## src/rtl/multi_digit_updn_cnt_if.sv

```systemverilog
`default_nettype none
// ============================================================================
// Module      : multi_digit_updn_cnt_if
// Description : Control/status bundle for the cascaded multi-digit counter.
// Revision    : 1.0 - initial release
// ============================================================================
interface multi_digit_updn_cnt_if #(
    parameter int DIGITS  = 4,
    parameter int DIGIT_W = 4
);
    logic                        cin;
    logic                        dir;
    logic [DIGITS*DIGIT_W-1:0]   limit;
    logic [DIGITS*DIGIT_W-1:0]   init_value;
    logic                        pb_clear_op;
    logic [DIGITS*DIGIT_W-1:0]   q;
    logic                        cout;
    logic                        wrap_pulse;
    logic                        zero;

    modport master (
        output cin, dir, limit, init_value, pb_clear_op,
        input  q, cout, wrap_pulse, zero
    );

    modport slave (
        input  cin, dir, limit, init_value, pb_clear_op,
        output q, cout, wrap_pulse, zero
    );
endinterface
`default_nettype wire

```

## src/rtl/multi_digit_updn_cnt.sv

```systemverilog
`default_nettype none
// ============================================================================
// Module      : multi_digit_updn_cnt
// Description : Cascaded up/down counter with per-digit modulus, optional
//               saturation and a registered wrap pulse.
// Revision    : 1.0 - initial release
// ============================================================================
module multi_digit_updn_cnt #(
    parameter int DIGITS   = 4,
    parameter int DIGIT_W  = 4,
    parameter int SATURATE = 0
) (
    input  wire                     clk,
    input  wire                     rst_n,
    multi_digit_updn_cnt_if.slave   bus
);
    localparam int C_W = DIGITS * DIGIT_W;

    logic [C_W-1:0]    r_q;
    logic              r_wrap;
    logic [C_W-1:0]    w_next;
    logic [DIGITS-1:0] w_term;
    logic [DIGITS-1:0] w_en;
    logic              w_cout;
    logic              w_sat_hold;

    generate
        for (genvar i = 0; i < DIGITS; i++) begin : g_digit
            logic [DIGIT_W-1:0] w_qi;
            logic [DIGIT_W-1:0] w_li;
            logic [DIGIT_W-1:0] w_nxt;

            assign w_qi = r_q[i*DIGIT_W +: DIGIT_W];
            assign w_li = bus.limit[i*DIGIT_W +: DIGIT_W];
            // Up treats any value at or above the limit as terminal so
            // out-of-range digits recover by wrapping to zero.
            assign w_term[i] = bus.dir ? (w_qi == '0) : (w_qi >= w_li);

            if (i == 0) begin : g_first
                assign w_en[i] = bus.cin;
            end else begin : g_chain
                assign w_en[i] = w_en[i-1] & w_term[i-1];
            end

            always_comb begin
                w_nxt = w_qi;
                if (w_en[i]) begin
                    if (!bus.dir) begin
                        w_nxt = w_term[i] ? '0 : w_qi + 1'b1;
                    end else if (w_qi == '0 || w_qi > w_li) begin
                        w_nxt = w_li;
                    end else begin
                        w_nxt = w_qi - 1'b1;
                    end
                end
            end

            assign w_next[i*DIGIT_W +: DIGIT_W] = w_nxt;
        end
    endgenerate

    assign w_cout     = w_en[DIGITS-1] & w_term[DIGITS-1];
    assign w_sat_hold = (SATURATE != 0) & w_cout;

    always_ff @(posedge clk or negedge rst_n) begin
        if (!rst_n) begin
            r_q    <= '0;
            r_wrap <= 1'b0;
        end else if (bus.pb_clear_op) begin
            r_q    <= bus.init_value;
            r_wrap <= 1'b0;
        end else if (w_sat_hold) begin
            r_wrap <= 1'b0;
        end else begin
            r_q    <= w_next;
            r_wrap <= w_cout;
        end
    end

    assign bus.q          = r_q;
    assign bus.cout       = w_cout;
    assign bus.wrap_pulse = r_wrap;
    assign bus.zero       = (r_q == '0);
endmodule
`default_nettype wire

```

## src/flat_wrapper.sv

```systemverilog
// flat-port wrapper written by rule: the top's interface ports become plain ports
module multi_digit_updn_cnt_flat 
#(
    parameter int DIGITS   = 4,
    parameter int DIGIT_W  = 4,
    parameter int SATURATE = 0
)
  (clk, rst_n, bus_cin, bus_dir, bus_limit, bus_init_value, bus_pb_clear_op, bus_q, bus_cout, bus_wrap_pulse, bus_zero);
  multi_digit_updn_cnt_if #(.DIGITS(DIGITS), .DIGIT_W(DIGIT_W)) bus_i ();
  input  wire clk;
  input  wire rst_n;
  input wire logic [$bits(bus_i.cin)-1:0] bus_cin;
  input wire logic [$bits(bus_i.dir)-1:0] bus_dir;
  input wire logic [$bits(bus_i.limit)-1:0] bus_limit;
  input wire logic [$bits(bus_i.init_value)-1:0] bus_init_value;
  input wire logic [$bits(bus_i.pb_clear_op)-1:0] bus_pb_clear_op;
  output wire logic [$bits(bus_i.q)-1:0] bus_q;
  output wire logic [$bits(bus_i.cout)-1:0] bus_cout;
  output wire logic [$bits(bus_i.wrap_pulse)-1:0] bus_wrap_pulse;
  output wire logic [$bits(bus_i.zero)-1:0] bus_zero;
  assign bus_i.cin = bus_cin;
  assign bus_i.dir = bus_dir;
  assign bus_i.limit = bus_limit;
  assign bus_i.init_value = bus_init_value;
  assign bus_i.pb_clear_op = bus_pb_clear_op;
  assign bus_q = bus_i.q;
  assign bus_cout = bus_i.cout;
  assign bus_wrap_pulse = bus_i.wrap_pulse;
  assign bus_zero = bus_i.zero;
  multi_digit_updn_cnt #(.DIGITS(DIGITS), .DIGIT_W(DIGIT_W), .SATURATE(SATURATE)) u_core (.clk(clk), .rst_n(rst_n), .bus(bus_i));
endmodule
```

## config.mk

```make
export PLATFORM = ihp-sg13g2
export DESIGN_NAME = multi_digit_updn_cnt_flat
export DESIGN_NICKNAME = d
export VERILOG_FILES = /design/src/rtl/multi_digit_updn_cnt_if.sv /design/src/rtl/multi_digit_updn_cnt.sv /design/src/flat_wrapper.sv
export SDC_FILE = /design/constraint.sdc
export NUM_CORES = 1
export LEC_CHECK = 0
export BUFFER_PORTS_ARGS = -buffer_cell sg13g2_buf_2
export CAP_MARGIN = 20
export CORE_MARGIN = 24
export CORE_UTILIZATION = 58
export CTS_CLUSTER_SIZE = 6
export DETAILED_ROUTE_END_ITERATION = 6
export PLACE_DENSITY_LB_ADDON = 0.2
export SLEW_MARGIN = 40
export SYNTH_ARGS = -nofsm -noshare
export SYNTH_HDL_FRONTEND = slang
export SYNTH_SLANG_ARGS = --single-unit
```

## constraint.sdc

```tcl
create_clock -name clk -period 2.2 [get_ports clk]
set_clock_uncertainty 0.2 [all_clocks]
set_input_delay 0.55 -clock clk [delete_from_list [all_inputs] [get_ports clk]]
set_output_delay 0.55 -clock clk [all_outputs]
set_load 0.02 [all_outputs]
```

## ihp-sg13g2_excerpts/config.mk

```make
# Some lines of ihp-sg13g2/config.mk
# The design's config.mk overrides what is set with ?=.
export DONT_USE_CELLS += \
sg13g2_lgcp_1 \
sg13g2_sighold \
sg13g2_slgcp_1 \
sg13g2_dfrbp_2
export CORE_MARGIN ?= 17.5
export PLACE_DENSITY ?= 0.65
export MIN_ROUTING_LAYER    ?= Metal2
export MAX_ROUTING_LAYER    ?= Metal5
```

## ihp-sg13g2_excerpts/tech.lef

```lef
# Some lines of ihp-sg13g2/lef/sg13g2_tech.lef
LAYER Metal1
  TYPE ROUTING ;
  DIRECTION HORIZONTAL ;
  PITCH 0.42 ;
  WIDTH 0.16 ;
END Metal1
LAYER Metal2
  TYPE ROUTING ;
  DIRECTION VERTICAL ;
  PITCH 0.48 ;
  WIDTH 0.20 ;
END Metal2
LAYER Metal3
  TYPE ROUTING ;
  DIRECTION HORIZONTAL ;
  PITCH 0.42 ;
  WIDTH 0.20 ;
END Metal3
LAYER Metal4
  TYPE ROUTING ;
  DIRECTION VERTICAL ;
  PITCH 0.48 ;
  WIDTH 0.20 ;
END Metal4
LAYER Metal5
  TYPE ROUTING ;
  DIRECTION HORIZONTAL ;
  PITCH 0.42 ;
  WIDTH 0.20 ;
END Metal5
# Some lines of ihp-sg13g2/lef/sg13g2_stdcell.lef
SITE CoreSite
  CLASS CORE ;
  SIZE 0.48 BY 3.78 ;
END CoreSite
```

## ihp-sg13g2_excerpts/setRC.tcl

```tcl
# Some lines of ihp-sg13g2/setRC.tcl
# kohm/um and pF/um, for estimates until the routed wires are extracted.
set_layer_rc -layer Metal2 -resistance 2.53519E-03 -capacitance 1.69121E-04
set_layer_rc -layer Metal3 -resistance 1.54329E-03 -capacitance 1.82832E-04
set_layer_rc -layer Metal4 -resistance 6.31424E-04 -capacitance 1.66454E-04
set_layer_rc -layer Metal5 -resistance 6.84051E-04 -capacitance 8.57431E-05
set_wire_rc -signal -resistance 2.07259E-03 -capacitance 1.73072E-04
set_wire_rc -clock -resistance 2.48603E-03 -capacitance 1.44812E-04
```

## ihp-sg13g2_excerpts/cells.lib

```liberty
/* Parts of the Liberty data used for synthesis and timing (excerpt, values as in the source).
   Cells: for some kinds of gate, the type with the most total area after synthesis of run 1. Some
   cells of the worst setup path after layout of run 1 are included. Delay tables are given for some
   arcs of that path, cut to the rows and columns near its slews and loads. Where several tables fit
   an arc's edges, the slowest sets its delay; tables that set no delay on this path are left out.
   Everything else is left out. */
/* ihp-sg13g2/lib/sg13g2_stdcell_typ_1p20V_25C.lib */
library (sg13g2_stdcell_typ_1p20V_25C) {
  delay_model : table_lookup;
  capacitive_load_unit (1,pf);
  leakage_power_unit : "1pW";
  time_unit : "1ns";
  voltage_unit : "1V";
  nom_temperature : 25;
  nom_voltage : 1.2;
  operating_conditions (sg13g2_stdcell_typ_1p20V_25C) {
    process : 1;
    temperature : 25;
    voltage : 1.2;
  }
  lu_table_template (TIMING_DELAY_7x7ds1) {
    variable_1 : input_net_transition;
    variable_2 : total_output_net_capacitance;
  }
  cell (sg13g2_a21oi_1) {
    area : 9.072;
    cell_leakage_power : 114.477;
    pin (Y) {
      direction : "output";
      function : "!((A1*A2)+B1)";
    }
    pin (A1) {
      direction : "input";
      capacitance : 0.00301392;
      rise_capacitance : 0.00298592;
      fall_capacitance : 0.00304192;
    }
    pin (A2) {
      direction : "input";
      capacitance : 0.00304949;
      rise_capacitance : 0.00309582;
      fall_capacitance : 0.00300316;
    }
    pin (B1) {
      direction : "input";
      capacitance : 0.00287829;
      rise_capacitance : 0.0029488;
      fall_capacitance : 0.00280779;
    }
  }
  cell (sg13g2_a21oi_2) {
    area : 14.5152;
    pin (Y) {
      direction : "output";
      function : "!((A1*A2)+B1)";
      timing () {
        related_pin : "B1";
        timing_sense : negative_unate;
        timing_type : combinational;
        when : "(A1 * !A2)";
        cell_rise (TIMING_DELAY_7x7ds1) {
          index_1 ("0.0966, 0.174");
          index_2 ("0.001, 0.0468");
          values ( \
            "0.0660543, 0.212434", \
            "0.0811689, 0.246335" \
          );
        }
      }
    }
    pin (A1) {
      direction : "input";
      capacitance : 0.00581304;
      rise_capacitance : 0.00575811;
      fall_capacitance : 0.00586796;
    }
    pin (A2) {
      direction : "input";
      capacitance : 0.00608028;
      rise_capacitance : 0.00617136;
      fall_capacitance : 0.0059892;
    }
    pin (B1) {
      direction : "input";
      capacitance : 0.00564011;
      rise_capacitance : 0.00578165;
      fall_capacitance : 0.00549856;
    }
  }
  cell (sg13g2_buf_1) {
    area : 7.2576;
    pin (X) {
      direction : "output";
      function : "A";
      timing () {
        related_pin : "A";
        timing_sense : positive_unate;
        timing_type : combinational;
        cell_fall (TIMING_DELAY_7x7ds1) {
          index_1 ("0.0186, 0.0966");
          index_2 ("0.001, 0.0234");
          values ( \
            "0.0526983, 0.107891", \
            "0.0854813, 0.142136" \
          );
        }
      }
    }
    pin (A) {
      direction : "input";
      capacitance : 0.00226339;
      rise_capacitance : 0.00229273;
      fall_capacitance : 0.00223405;
    }
  }
  cell (sg13g2_buf_8) {
    area : 23.5872;
    cell_leakage_power : 692.69;
    pin (X) {
      direction : "output";
      function : "A";
    }
    pin (A) {
      direction : "input";
      capacitance : 0.00856578;
      rise_capacitance : 0.00870885;
      fall_capacitance : 0.00842272;
    }
  }
  cell (sg13g2_dfrbpq_1) {
    area : 48.9888;
    cell_leakage_power : 510.516;
    pin (Q) {
      direction : "output";
      function : "IQ";
    }
    pin (CLK) {
      direction : "input";
      capacitance : 0.00276968;
      rise_capacitance : 0.00296935;
      fall_capacitance : 0.00253673;
    }
    pin (D) {
      direction : "input";
      capacitance : 0.00141962;
      rise_capacitance : 0.00140953;
      fall_capacitance : 0.00142972;
    }
    pin (RESET_B) {
      direction : "input";
      capacitance : 0.00508666;
      rise_capacitance : 0.00509659;
      fall_capacitance : 0.00507838;
    }
    ff (IQ,IQN) {
      clear : "RESET_B'";
      clocked_on : "CLK";
      next_state : "D";
    }
  }
  cell (sg13g2_nand2b_1) {
    area : 9.072;
    cell_leakage_power : 128.618;
    pin (Y) {
      direction : "output";
      function : "!(!A_N*B)";
    }
    pin (A_N) {
      direction : "input";
      capacitance : 0.00224218;
      rise_capacitance : 0.0022721;
      fall_capacitance : 0.00221226;
    }
    pin (B) {
      direction : "input";
      capacitance : 0.00302537;
      rise_capacitance : 0.00314371;
      fall_capacitance : 0.00290704;
    }
  }
  cell (sg13g2_nand3_1) {
    area : 9.072;
    pin (Y) {
      direction : "output";
      function : "!(A*B*C)";
      timing () {
        related_pin : "C";
        timing_sense : negative_unate;
        timing_type : combinational;
        cell_fall (TIMING_DELAY_7x7ds1) {
          index_1 ("0.0186, 0.0966");
          index_2 ("0.001, 0.0234");
          values ( \
            "0.0571511, 0.192513", \
            "0.0828929, 0.223763" \
          );
        }
      }
    }
    pin (A) {
      direction : "input";
      capacitance : 0.00287977;
      rise_capacitance : 0.00291574;
      fall_capacitance : 0.0028438;
    }
    pin (B) {
      direction : "input";
      capacitance : 0.00300949;
      rise_capacitance : 0.00311491;
      fall_capacitance : 0.00290407;
    }
    pin (C) {
      direction : "input";
      capacitance : 0.00297917;
      rise_capacitance : 0.00310025;
      fall_capacitance : 0.00285809;
    }
  }
  cell (sg13g2_nor2b_2) {
    area : 12.7008;
    pin (Y) {
      direction : "output";
      function : "!(A+!B_N)";
      timing () {
        related_pin : "B_N";
        timing_sense : positive_unate;
        timing_type : combinational;
        cell_fall (TIMING_DELAY_7x7ds1) {
          index_1 ("0.0186, 0.0966");
          index_2 ("0.001, 0.0468");
          values ( \
            "0.0700496, 0.129777", \
            "0.10684, 0.167617" \
          );
        }
      }
    }
    pin (A) {
      direction : "input";
      capacitance : 0.00567165;
      rise_capacitance : 0.00582798;
      fall_capacitance : 0.00551533;
    }
    pin (B_N) {
      direction : "input";
      capacitance : 0.00268047;
      rise_capacitance : 0.00272502;
      fall_capacitance : 0.00263592;
    }
  }
  cell (sg13g2_o21ai_1) {
    area : 9.072;
    cell_leakage_power : 126.64;
    pin (Y) {
      direction : "output";
      function : "!((A1+A2)*B1)";
    }
    pin (A1) {
      direction : "input";
      capacitance : 0.00337155;
      rise_capacitance : 0.00346418;
      fall_capacitance : 0.00327892;
    }
    pin (A2) {
      direction : "input";
      capacitance : 0.0033406;
      rise_capacitance : 0.00352754;
      fall_capacitance : 0.00315366;
    }
    pin (B1) {
      direction : "input";
      capacitance : 0.00320963;
      rise_capacitance : 0.00329962;
      fall_capacitance : 0.00311964;
    }
  }
}
```

# --- The excerpt's cells in the synthesized netlist of run 1 ---
synth_cell_usage:
  columns: ["lib_cell", "n", "total_area_um2"]
  rows:
  - ["dfrbpq_1", 17, 832.8]
  - ["o21ai_1", 47, 426.4]
  - ["buf_8", 12, 283.0]
  - ["a21oi_1", 29, 263.1]
  - ["nand2b_1", 22, 199.6]
  - ["nand3_1", 14, 127.0]
  - ["nor2b_2", 3, 38.1]
  - ["buf_1", 3, 21.8]
  - ["types not in the excerpt (29)", 197, 2011.4]
  - ["total", 344, 4203.2]

# --- Worst setup path after layout of run 1, arc by arc ---
# Extracted parasitics: loads include the wires, and delays are computed at the effective capacitance, not at the whole load.
layout_path_start:
  path_type: "input port to output port"
  input_arrival_ns: 0.5500
layout_arcs:
  columns: ["lib_cell", "pins", "edges", "input_wire_delay_ns", "in_slew_ns", "fanout", "load_cap_pF", "arc_delay_ns"]
  rows:
  - ["buf_16", "A -> X", "fall -> fall", 0.0003, 0.0006, 2, 0.0057, 0.0554]
  - ["nor2b_2", "B_N -> Y", "fall -> fall", 0.0000, 0.0165, 3, 0.0099, 0.0806]
  - ["buf_1", "A -> X", "fall -> fall", 0.0001, 0.0403, 1, 0.0048, 0.0711]
  - ["o21ai_1", "A2 -> Y", "fall -> rise", 0.0001, 0.0251, 1, 0.0046, 0.0864]
  - ["a221oi_1", "A1 -> Y", "rise -> fall", 0.0000, 0.0807, 2, 0.0140, 0.1408]
  - ["o21ai_1", "A1 -> Y", "fall -> rise", 0.0003, 0.1286, 1, 0.0037, 0.1230]
  - ["nand3_1", "C -> Y", "rise -> fall", 0.0000, 0.0827, 2, 0.0123, 0.1489]
  - ["a21oi_2", "B1 -> Y", "fall -> rise", 0.0002, 0.1234, 2, 0.0137, 0.1135]
  - ["buf_8", "A -> X", "rise -> rise", 0.0002, 0.0932, 1, 0.0258, 0.1017]
layout_path_end:
  t_arrival_ns: 1.4732
  required_ns: 1.4500
  path_slack_ns: -0.0232

==> results of run 1 <==
==> synthesized netlist by cell type, types with 6 or more instances <==
cell type   n  area, um2
nand2_1    22        160
buf_8      12        283
and2_1      8       72.6
nand2b_1   22        200
a22oi_1    20        217
inv_1      20        109
xor2_1      6       87.1
nand4_1     7       76.2
nor2_1     27        196
a21o_1     11        140
a21oi_1    29        263
o21ai_1    47        426
nand3_1    14        127
dfrbpq_1   17        833
a221oi_1   10        145
nor3_1     11       99.8
nor2b_1    16        145
==> logic make-up (layout without fill, tap and decap cells) <==
group	Yosys count	count (layout)	share of synthesized area, %
AND/OR/NAND/NOR	150	150	33.2
XOR/XNOR	9	9	3.11
flip-flops	17	17	19.8
multiplexers	4	4	1.73
buffers and inverters	46	131	13.5
AO/OA/AOI/OAI	118	118	28.7
==> what timing repair did <==
action | CTS | global route
setup endpoints to repair | 1 | 1
pin swaps | 2 | 4
setup buffers | 1 | 0
gates resized for setup | 2 | 3
==> final cells by class <==
| type | count | share of cell area [%] |
|---|---|---|
| multi-input cells | 281 | 59.3 |
| repair buffers | 101 | 18.6 |
| flip-flops and latches | 17 | 17.6 |
| inverters | 22 | 2.60 |
| clock buffers | 5 | 1.53 |
| clock inverters | 3 | 0.344 |
==> cells in the final DEF, fill, tap and decap left out, types with 4 or more instances in the layout <==
master,netlist,routed
inv_1,20,23
mux2_1,4,4
nand3_1,14,14
a21oi_1,29,27
dfrbpq_1,17,17
nor3_1,11,11
nand4_1,7,7
nand2_1,22,22
and2_1,8,8
xor2_1,6,6
a22oi_1,20,20
buf_1,3,46
o21ai_1,47,47
or3_1,4,4
buf_2,4,53
a21o_1,11,11
buf_4,4,5
a221oi_1,10,10
nor2_1,27,27
nor2b_1,16,16
nand2b_1,22,22
==> worst paths after layout <==
path	endpoint	from	slack [ps]	depth (start not counted)
max reg2reg	u_core.bus.q[14]	u_core.bus.q[10]	480	9
min reg2reg	u_core.bus.q[15]	u_core.bus.q[15]	220	2
min	u_core.bus.q[15]	u_core.bus.q[15]	220	2
min in group asynchronous	u_core.bus.q[0]	rst_n	420	1
max	bus_cout	bus_limit[4]	-20	9
max in group asynchronous	u_core.bus.q[12]	rst_n	1070	2
==> sequential cells by signal, summed over array words and instances, names as in the netlist <==
signal	cells
u_core.bus.wrap_pulse	1
u_core.bus.q	16
==> stage by stage <==
| stage | instance area (um2) | power [mW] | std cells | setup TNS, ps |
|---|---|---|---|---|
| floorplan | 4200 | 0.842 | 344 | 0 |
| global placement | 4580 | 0.926 | 420 | 0 |
| detailed placement | 4580 | 0.937 | 420 | -31.3 |
| CTS | 4700 | 1.10 | 429 | -13.2 |
| global route | 4740 | 1.18 | 429 | -110 |
| finish | 4740 | 1.11 | 429 | -23.2 |
==> report_power, final <==
part           internal (mW)  switching [mW]  total [mW]
Combinational          0.198           0.265       0.463
Sequential             0.452          0.0318       0.484
Clock                 0.0875          0.0749       0.162
Total                  0.737           0.372        1.11
==> worst reg2reg max path, stage delays in order (launching register included) <==
cell and delay [ps]:
dfrbpq_1 210, buf_1 180, nand2b_1 90, o21ai_1 160, a21oi_2 70, nand2_1 80, nand3_1 140, buf_1 180
nand2b_1 150, o21ai_1 120
==> per-layer routing <==
metal / GRT usage, % / part of all wire (%)
Metal4: 0.156 / 5.3
Metal5: 0 / 0
Metal3: 12.1 / 46
Metal2: 18.3 / 48
==> run metrics, run 1 <==
largest net degree at the start of global routing 9; critical path's most frequent cell o21ai_1; drt wl/cell 23.3 um; crit-path cells buf_16, nor2b_2, buf_1, o21ai_1, a221oi_1, o21ai_1, nand3_1, a21oi_2, buf_8; Metal3 WL 4.64 mm; CP bufs+invs 3; Initial Util 62.3%; Startpoint Class input pin; worst hold path type flop to flop; Buffers on Ports 55; Yosys warning count 1; pins over their fanout limit 0; dpl ws -31.3 ps; CTS buffer count 5; Leak Pwr approximately 150 nW; Final Net Count 465; GRT Total Usage about 7.5%; pwr dens around 230 nW/um2; die area ~18000 um2; syn_area_per_cell between 10 and 15 um2; clock-pin slew on the worst setup and hold paths roughly 40 ps; DRC viols 0; post-synthesis sequential area ratio 19.8%; Mapped Area around 4200 um2; syn_nets about 380; CP top delay family compound AO/OA/AOI/OAI gates; setup ws final -23.2 ps; final core occ between 70 and 80%; Layout area overhead 12.8%; Slew @ Worst Pin 296 ps; Critical Path RT 1450 ps; # setup viols final 1; post-detail-place hpwl roughly 8.0 mm; Rel. slew slack approximately nine tenths; worst-case clock buffer depth 2; top_reg_cell synth dfrbpq_1; max-slew violation count 0; share of cells above drive strength 1 17.5%; GP Congestion approximately 0.54; global-route wire length before repair between 15 and 20 mm; cell count after synthesis between 300 and 400; initial antenna violation count 0; via count roughly 2700; Post-CTS Hold Buffers 0; CTS tree built; outcome finished, violations left; Die H about 130 um; Max Fclk ~450 MHz; WS Path Type input pin to primary output; H-tree depth 2; worst-path fanout max 3; worst vdd ir 4840 uV; Core Area 6740 um2; Sink Count 17; die width between 100 and 150 um; Final Critical Period 2220 ps; DRT Metal2 WL 4.83 mm; Antenna diodes 0; Final Hold Viols 0; CTS root buf buf_4; count of cell types in the netlist 37; Starting DRT DRC Count ~220; CP arrival between 1000 and 1500 ps; period utilisation layout 101%; Overflow after GRT 0; Routed Wire Length 9.99 mm; tap cells 0; vias in the first global route 2685; Post-DRT Antenna Nets 0; num ports between 50 and 60; row cnt 21; Hold Worst Slack 217 ps; area occupied by multi-input gates approximately 2800 um2; WL Metal4 approximately 530 um; Via density 6.39; FF+latch area 833 um2; FF+latch count, synth 17; worst skew pair latency between 150 and 200 ps; drt first pass iters 4; failing checks setup timing; Max Cap Viol 0; CP Capture Type primary output; delay of the slowest cell on the worst path 150 ps; Fillers 371; RSZ-0062 raised after global routing yes; slowest cell on the critical path nand3_1
No activity file was read; power rests on OpenSTA's default activity.
==> inputs of run 2 (changes only) <==
--- a/config.mk
+++ b/config.mk
@@ -8,11 +8,11 @@
 export BUFFER_PORTS_ARGS = -buffer_cell sg13g2_buf_2
 export CAP_MARGIN = 20
 export CORE_MARGIN = 24
-export CORE_UTILIZATION = 58
+export CORE_UTILIZATION = 35
 export CTS_CLUSTER_SIZE = 6
 export DETAILED_ROUTE_END_ITERATION = 6
 export PLACE_DENSITY_LB_ADDON = 0.2
-export SLEW_MARGIN = 40
+export SLEW_MARGIN = 30
 export SYNTH_ARGS = -nofsm -noshare
 export SYNTH_HDL_FRONTEND = slang
 export SYNTH_SLANG_ARGS = --single-unit
==> run metrics, run 2 (same netlist as run 1, synthesis figures left out) <==
outcome finished, violations left (unchanged); failing checks setup timing (unchanged); die width 158 um (was 133 um); WS Path Type input pin to primary output (unchanged); Initial Util 36.3% (was 62.3%); GR Util Metal3 8.37% (was 12.1%); DRC viols 0 (unchanged); Max Fclk 449 MHz (was 450 MHz); row cnt 28 (was 21); Flop pwr share 44.0% (was 43.6%); critical path's most frequent cell o21ai_1 (unchanged); Overflow after GRT 0 (unchanged); Post-CTS Hold Buffers 0 (unchanged); total power 1.11 mW (about the same); post-detail-place hpwl 8.41 mm (was 8.01 mm); Rel. slew slack 87.2% (was 88.2%); CTS tree built (unchanged); setup bufs post-CTS 0 (was 1); final core occ 41.1% (was 70.3%); busiest grt layer Metal2 (unchanged); P_sw 0.372 mW (about the same); switching share of total power 33.5% (about the same); tap cells 0 (unchanged); slowest cell on the critical path a221oi_1 (was nand3_1); max FFs per register 16 (unchanged); worst skew pair latency 190 ps (was 180 ps); Antenna diodes 0 (unchanged); GRT Metal2 Usage 14.7% (was 18.3%); Layout area overhead 13.4% (was 12.8%); GRT Total Usage 5.60% (was 7.47%); drt first pass iters 4 (unchanged); GR Util Metal4 0.0372% (was 0.156%); Critical Path RT 1450 ps (about the same); crit-path cells buf_16, nor2b_2, buf_1, o21ai_1, a221oi_1, o21ai_1, nand3_1, a21oi_2, buf_8 (unchanged); pwr dens 233 nW/um2 (was 234 nW/um2); clock-pin slew on the worst setup and hold paths 40 ps (about the same); Startpoint Class input pin (unchanged); CP bufs+invs 3 (unchanged); Core Area 11600 um2 (was 6740 um2); Max Cap Viol 0 (unchanged); worst-case clock buffer depth 2 (unchanged); pins over their fanout limit 0 (unchanged); CP arrival 1480 ps (was 1470 ps); most frequent cells in the layout buf_2 (53), buf_1 (50), o21ai_1 (47) (was buf_2 (53), o21ai_1 (47), buf_1 (46)); worst-path fanout max 2 (was 3); worst hold path type flop to flop (unchanged); setup ws final -27.8 ps (was -23.2 ps); commonest non-fill, non-tap cell in the layout buf_2 (unchanged); share of cells above drive strength 1 17.1% (was 17.5%); dpl ws -60.8 ps (was -31.3 ps); H-tree depth 2 (unchanged); # setup viols final 1 (unchanged); Leak Pwr 438 nW (was 148 nW); CP Capture Type primary output (unchanged); Sink Count 17 (unchanged); initial antenna violation count 0 (unchanged); worst vdd ir 1750 uV (was 4840 uV); Final Hold Viols 0 (unchanged); vias in the first global route 2620 (was 2685); Final Critical Period 2230 ps (was 2220 ps); die area 24800 um2 (was 17700 um2); Starting DRT DRC Count 215 (was 219); period utilisation layout 101% (about the same); RSZ-0062 raised after global routing yes (unchanged); Buffers on Ports 55 (unchanged); Post-DRT Antenna Nets 0 (unchanged); CTS buffer count 5 (unchanged); Routed Wire Length 10.3 mm (was 9.99 mm); combinational power share 40.8% (was 41.7%); largest net degree at the start of global routing 9 (unchanged); Via density 6.10 (was 6.39); global-route wire length before repair 16.4 mm (was 15.7 mm); Clk pwr share 15.2% (was 14.6%); GP Congestion 0.476 (was 0.536); Slew @ Worst Pin 322 ps (was 296 ps); CTS root buf buf_4 (unchanged); num ports 56 (unchanged); internal power 0.739 mW (was 0.737 mW); delay of the slowest cell on the worst path 140 ps (was 150 ps); Final Net Count 469 (was 465); drt wl/cell 23.8 um (was 23.3 um); max-slew violation count 0 (unchanged); via count 2642 (was 2741); Die H 158 um (was 133 um); CP top delay family compound AO/OA/AOI/OAI gates (unchanged)
[run 2: cell count changes in the layout (fill, tap and decap cells not counted), sizes merged]
cell  previous run  this run
buf            106       110
[run 2: path summary, 6_finish.rpt]
kind / start / endpoint / slack (ps) / cells past startpoint
max reg2reg: u_core.bus.q[6] / u_core.bus.q[13] / 470 / 9
max in group asynchronous: rst_n / u_core.bus.q[7] / 1140 / 2
max: bus_limit[4] / bus_cout / -30 / 9
min reg2reg: u_core.bus.q[15] / u_core.bus.q[15] / 230 / 2
min in group asynchronous: rst_n / u_core.bus.q[14] / 370 / 1
min: u_core.bus.q[15] / u_core.bus.q[15] / 230 / 2
[run 2: power groups by stage]
stage                     Clock (mW)  Combinational (mW)  Sequential (mW)
final                          0.169               0.453            0.489
after floorplan                    0               0.348            0.494
after detailed placement           0               0.447            0.493
after CTS                      0.176               0.452            0.489
after global routing           0.186               0.505            0.494
after global placement             0               0.444            0.494
[run 2: metal layers]
layer / part of all wire (%) / wire length, um
Metal3: 42 / 4340
Metal2: 55 / 5670
Metal5: 0 / 0
Metal4: 2.8 / 292
[run 2: repair_timing]
item | CTS | global route
pin swaps | 2 | 1
endpoints found under the setup margin | 1 | 1
gates resized for setup | 4 | 0
[run 2: worst min-delay path, delay by kind of cell, from the launching register on]
family,cells,cell delay [ps]
AO/OA/AOI/OAI,2,150
flip-flops,1,240
[run 2: area by class of cell]
cell class                      count  area (um2)
Inverter                           22         123
Clock inverter                      3        16.3
Clock buffer                        5        72.6
Fill cell                         791        6820
Multi-Input combinational cell    281        2810
Sequential cell                    17         833
Timing Repair Buffer              105         913
[run 2: per-stage QoR]
stage          TNS, ps  instance area, um2  instances  hold WS (ps)
2_1_floorplan        0                4200        344           208
4_1_cts          -23.6                4770        433           219
3_5_place_dp     -60.8                4620        425           207
6_report         -27.8                4770        433           229
5_1_grt           -115                4770        433           249
3_3_place_gp     -13.0                4620        425           210
==> inputs of run 3 (changes only) <==
--- a/config.mk
+++ b/config.mk
@@ -12,6 +12,7 @@
 export CTS_CLUSTER_SIZE = 6
 export DETAILED_ROUTE_END_ITERATION = 6
 export PLACE_DENSITY_LB_ADDON = 0.2
+export REMOVE_ABC_BUFFERS = 1
 export SLEW_MARGIN = 30
 export SYNTH_ARGS = -nofsm -noshare
 export SYNTH_HDL_FRONTEND = slang
==> run metrics, run 3 (same netlist as run 1, synthesis figures left out) <==
drt first pass iters 4 (unchanged); Leak Pwr 438 nW (about the same); Post-DRT Antenna Nets 0 (unchanged); GRT Total Usage 5.94% (was 5.60%); initial antenna violation count 0 (unchanged); Layout area overhead 13.5% (was 13.4%); pins over their fanout limit 0 (unchanged); failing checks setup timing (unchanged); commonest non-fill, non-tap cell in the layout buf_2 (unchanged); via count 2645 (was 2642); Initial Util 36.3% (unchanged); Overflow after GRT 0 (unchanged); CTS root buf buf_4 (unchanged); Fillers 795 (was 791); H-tree depth 2 (unchanged); share of cells above drive strength 1 17.8% (was 17.1%); die width 158 um (unchanged); crit-path cells buf_16, nor2b_2, buf_1, o21ai_1, a221oi_1, o21ai_1, nand3_1, a21oi_2, buf_8 (unchanged); max FFs per register 16 (unchanged); setup bufs post-CTS 0 (unchanged); CP arrival 1450 ps (was 1480 ps); Max Cap Viol 0 (unchanged); Startpoint Class input pin (unchanged); setup ws final -1.04 ps (was -27.8 ps); WL Metal4 177 um (was 292 um); Slew @ Worst Pin 290 ps (was 322 ps); non-filler cells, final 432 (was 433); GP Congestion 0.483 (was 0.476); RSZ-0062 raised after global routing yes (unchanged); Via density 6.12 (was 6.10); clock-pin slew on the worst setup and hold paths 40 ps (about the same); pwr dens 234 nW/um2 (was 233 nW/um2); max-slew violation count 0 (unchanged); Core Area 11600 um2 (unchanged); final core occ 41.2% (was 41.1%); post-detail-place hpwl 8.64 mm (was 8.41 mm); CTS tree built (unchanged); Cells after DPL 424 (was 425); worst-path fanout max 2 (unchanged); Final Critical Period 2200 ps (was 2230 ps); worst skew pair latency 190 ps (about the same); worst hold path type flop to flop (unchanged); vias in the first global route 2760 (was 2620); Max Fclk 454 MHz (was 449 MHz); WS Path Type input pin to primary output (unchanged); delay of the slowest cell on the worst path 140 ps (about the same); dpl ws -31.2 ps (was -60.8 ps); final instance area 4770 um2 (about the same); Rel. slew slack 88.4% (was 87.2%); Buffers on Ports 55 (unchanged); Sink Count 17 (unchanged); most frequent cells in the layout buf_2 (53), buf_1 (49), o21ai_1 (47) (was buf_2 (53), buf_1 (50), o21ai_1 (47)); Routed Wire Length 10.5 mm (was 10.3 mm); DRC viols 0 (unchanged); DRT Metal2 WL 5.44 mm (was 5.67 mm); slowest cell on the critical path nand3_1 (was a221oi_1); global-route wire length before repair 17.2 mm (was 16.4 mm); Antenna diodes 0 (unchanged); total power 1.12 mW (was 1.11 mW); Die H 158 um (unchanged); CP Capture Type primary output (unchanged); Final Hold Viols 0 (unchanged); CTS buffer count 5 (unchanged); Starting DRT DRC Count 201 (was 215); Metal3 WL 4.89 mm (was 4.34 mm); worst vdd ir 5790 uV (was 1750 uV); Post-Place Cell Area 4610 um2 (was 4620 um2); outcome finished, violations left (unchanged); worst-case clock buffer depth 2 (unchanged); drt wl/cell 24.3 um (was 23.8 um); top routing layer used Metal4 (unchanged); tap cells 0 (unchanged); Post-CTS Hold Buffers 0 (unchanged); Critical Path RT 1450 ps (about the same); Final Net Count 468 (was 469); largest net degree at the start of global routing 9 (unchanged); row cnt 28 (unchanged); num ports 56 (unchanged); period utilisation layout 100% (was 101%); # setup viols final 1 (unchanged); critical path's most frequent cell o21ai_1 (unchanged); die area 24800 um2 (unchanged)
==> run 3: layer usage <==
metal | vias up | global-route usage, %
Metal1 | 1411 | -
Metal2 | 1197 | 14.5
Metal3 | 37 | 9.71
Metal4 | 0 | 0.0744
Metal5 | - | 0
==> run 3: through the flow <==
step	hold slack, ps	TNS (ps)
finish	204	-1.04
CTS	205	-25.6
floorplan	208	-93.0
detailed placement	193	-31.2
global placement	191	-16.9
global route	241	-88.5
==> run 3: repair_timing <==
action,in CTS,in global routing
resized for setup,1,6
endpoints found under the setup margin,1,1
pin swaps,4,3
==> run 3: cell type report <==
class	count	area [um2]	share of cell area (%)
Clock inverter	3	16.3	0.342
Clock buffer	5	72.6	1.52
Sequential cell	17	835	17.5
Inverter	22	123	2.59
Multi-Input combinational cell	281	2820	59.1
Timing Repair Buffer	104	905	19.0
==> run 3: critical path, delay by kind of cell <==
kind / cells / cell delay, ps
compound gates: 4 / 450
buf+inv: 3 / 240
simple gates: 2 / 220
==> run 3: worst paths after layout <==
| kind | from | to | slack (ps) | cells after the start |
|---|---|---|---|---|
| max | bus_limit[4] | bus_cout | -1 | 9 |
| min | u_core.bus.q[8] | u_core.bus.q[8] | 200 | 3 |
| max reg2reg | u_core.bus.q[4] | u_core.bus.q[15] | 530 | 9 |
| min reg2reg | u_core.bus.q[8] | u_core.bus.q[8] | 200 | 3 |
| max in group asynchronous | rst_n | u_core.bus.q[13] | 1090 | 2 |
| min in group asynchronous | rst_n | u_core.bus.q[7] | 410 | 1 |
==> run 3: power by group <==
part           switching (mW)  internal [mW]
sequential             0.0375          0.453
clock                  0.0818         0.0877
combinational           0.256          0.200
total                   0.375          0.740
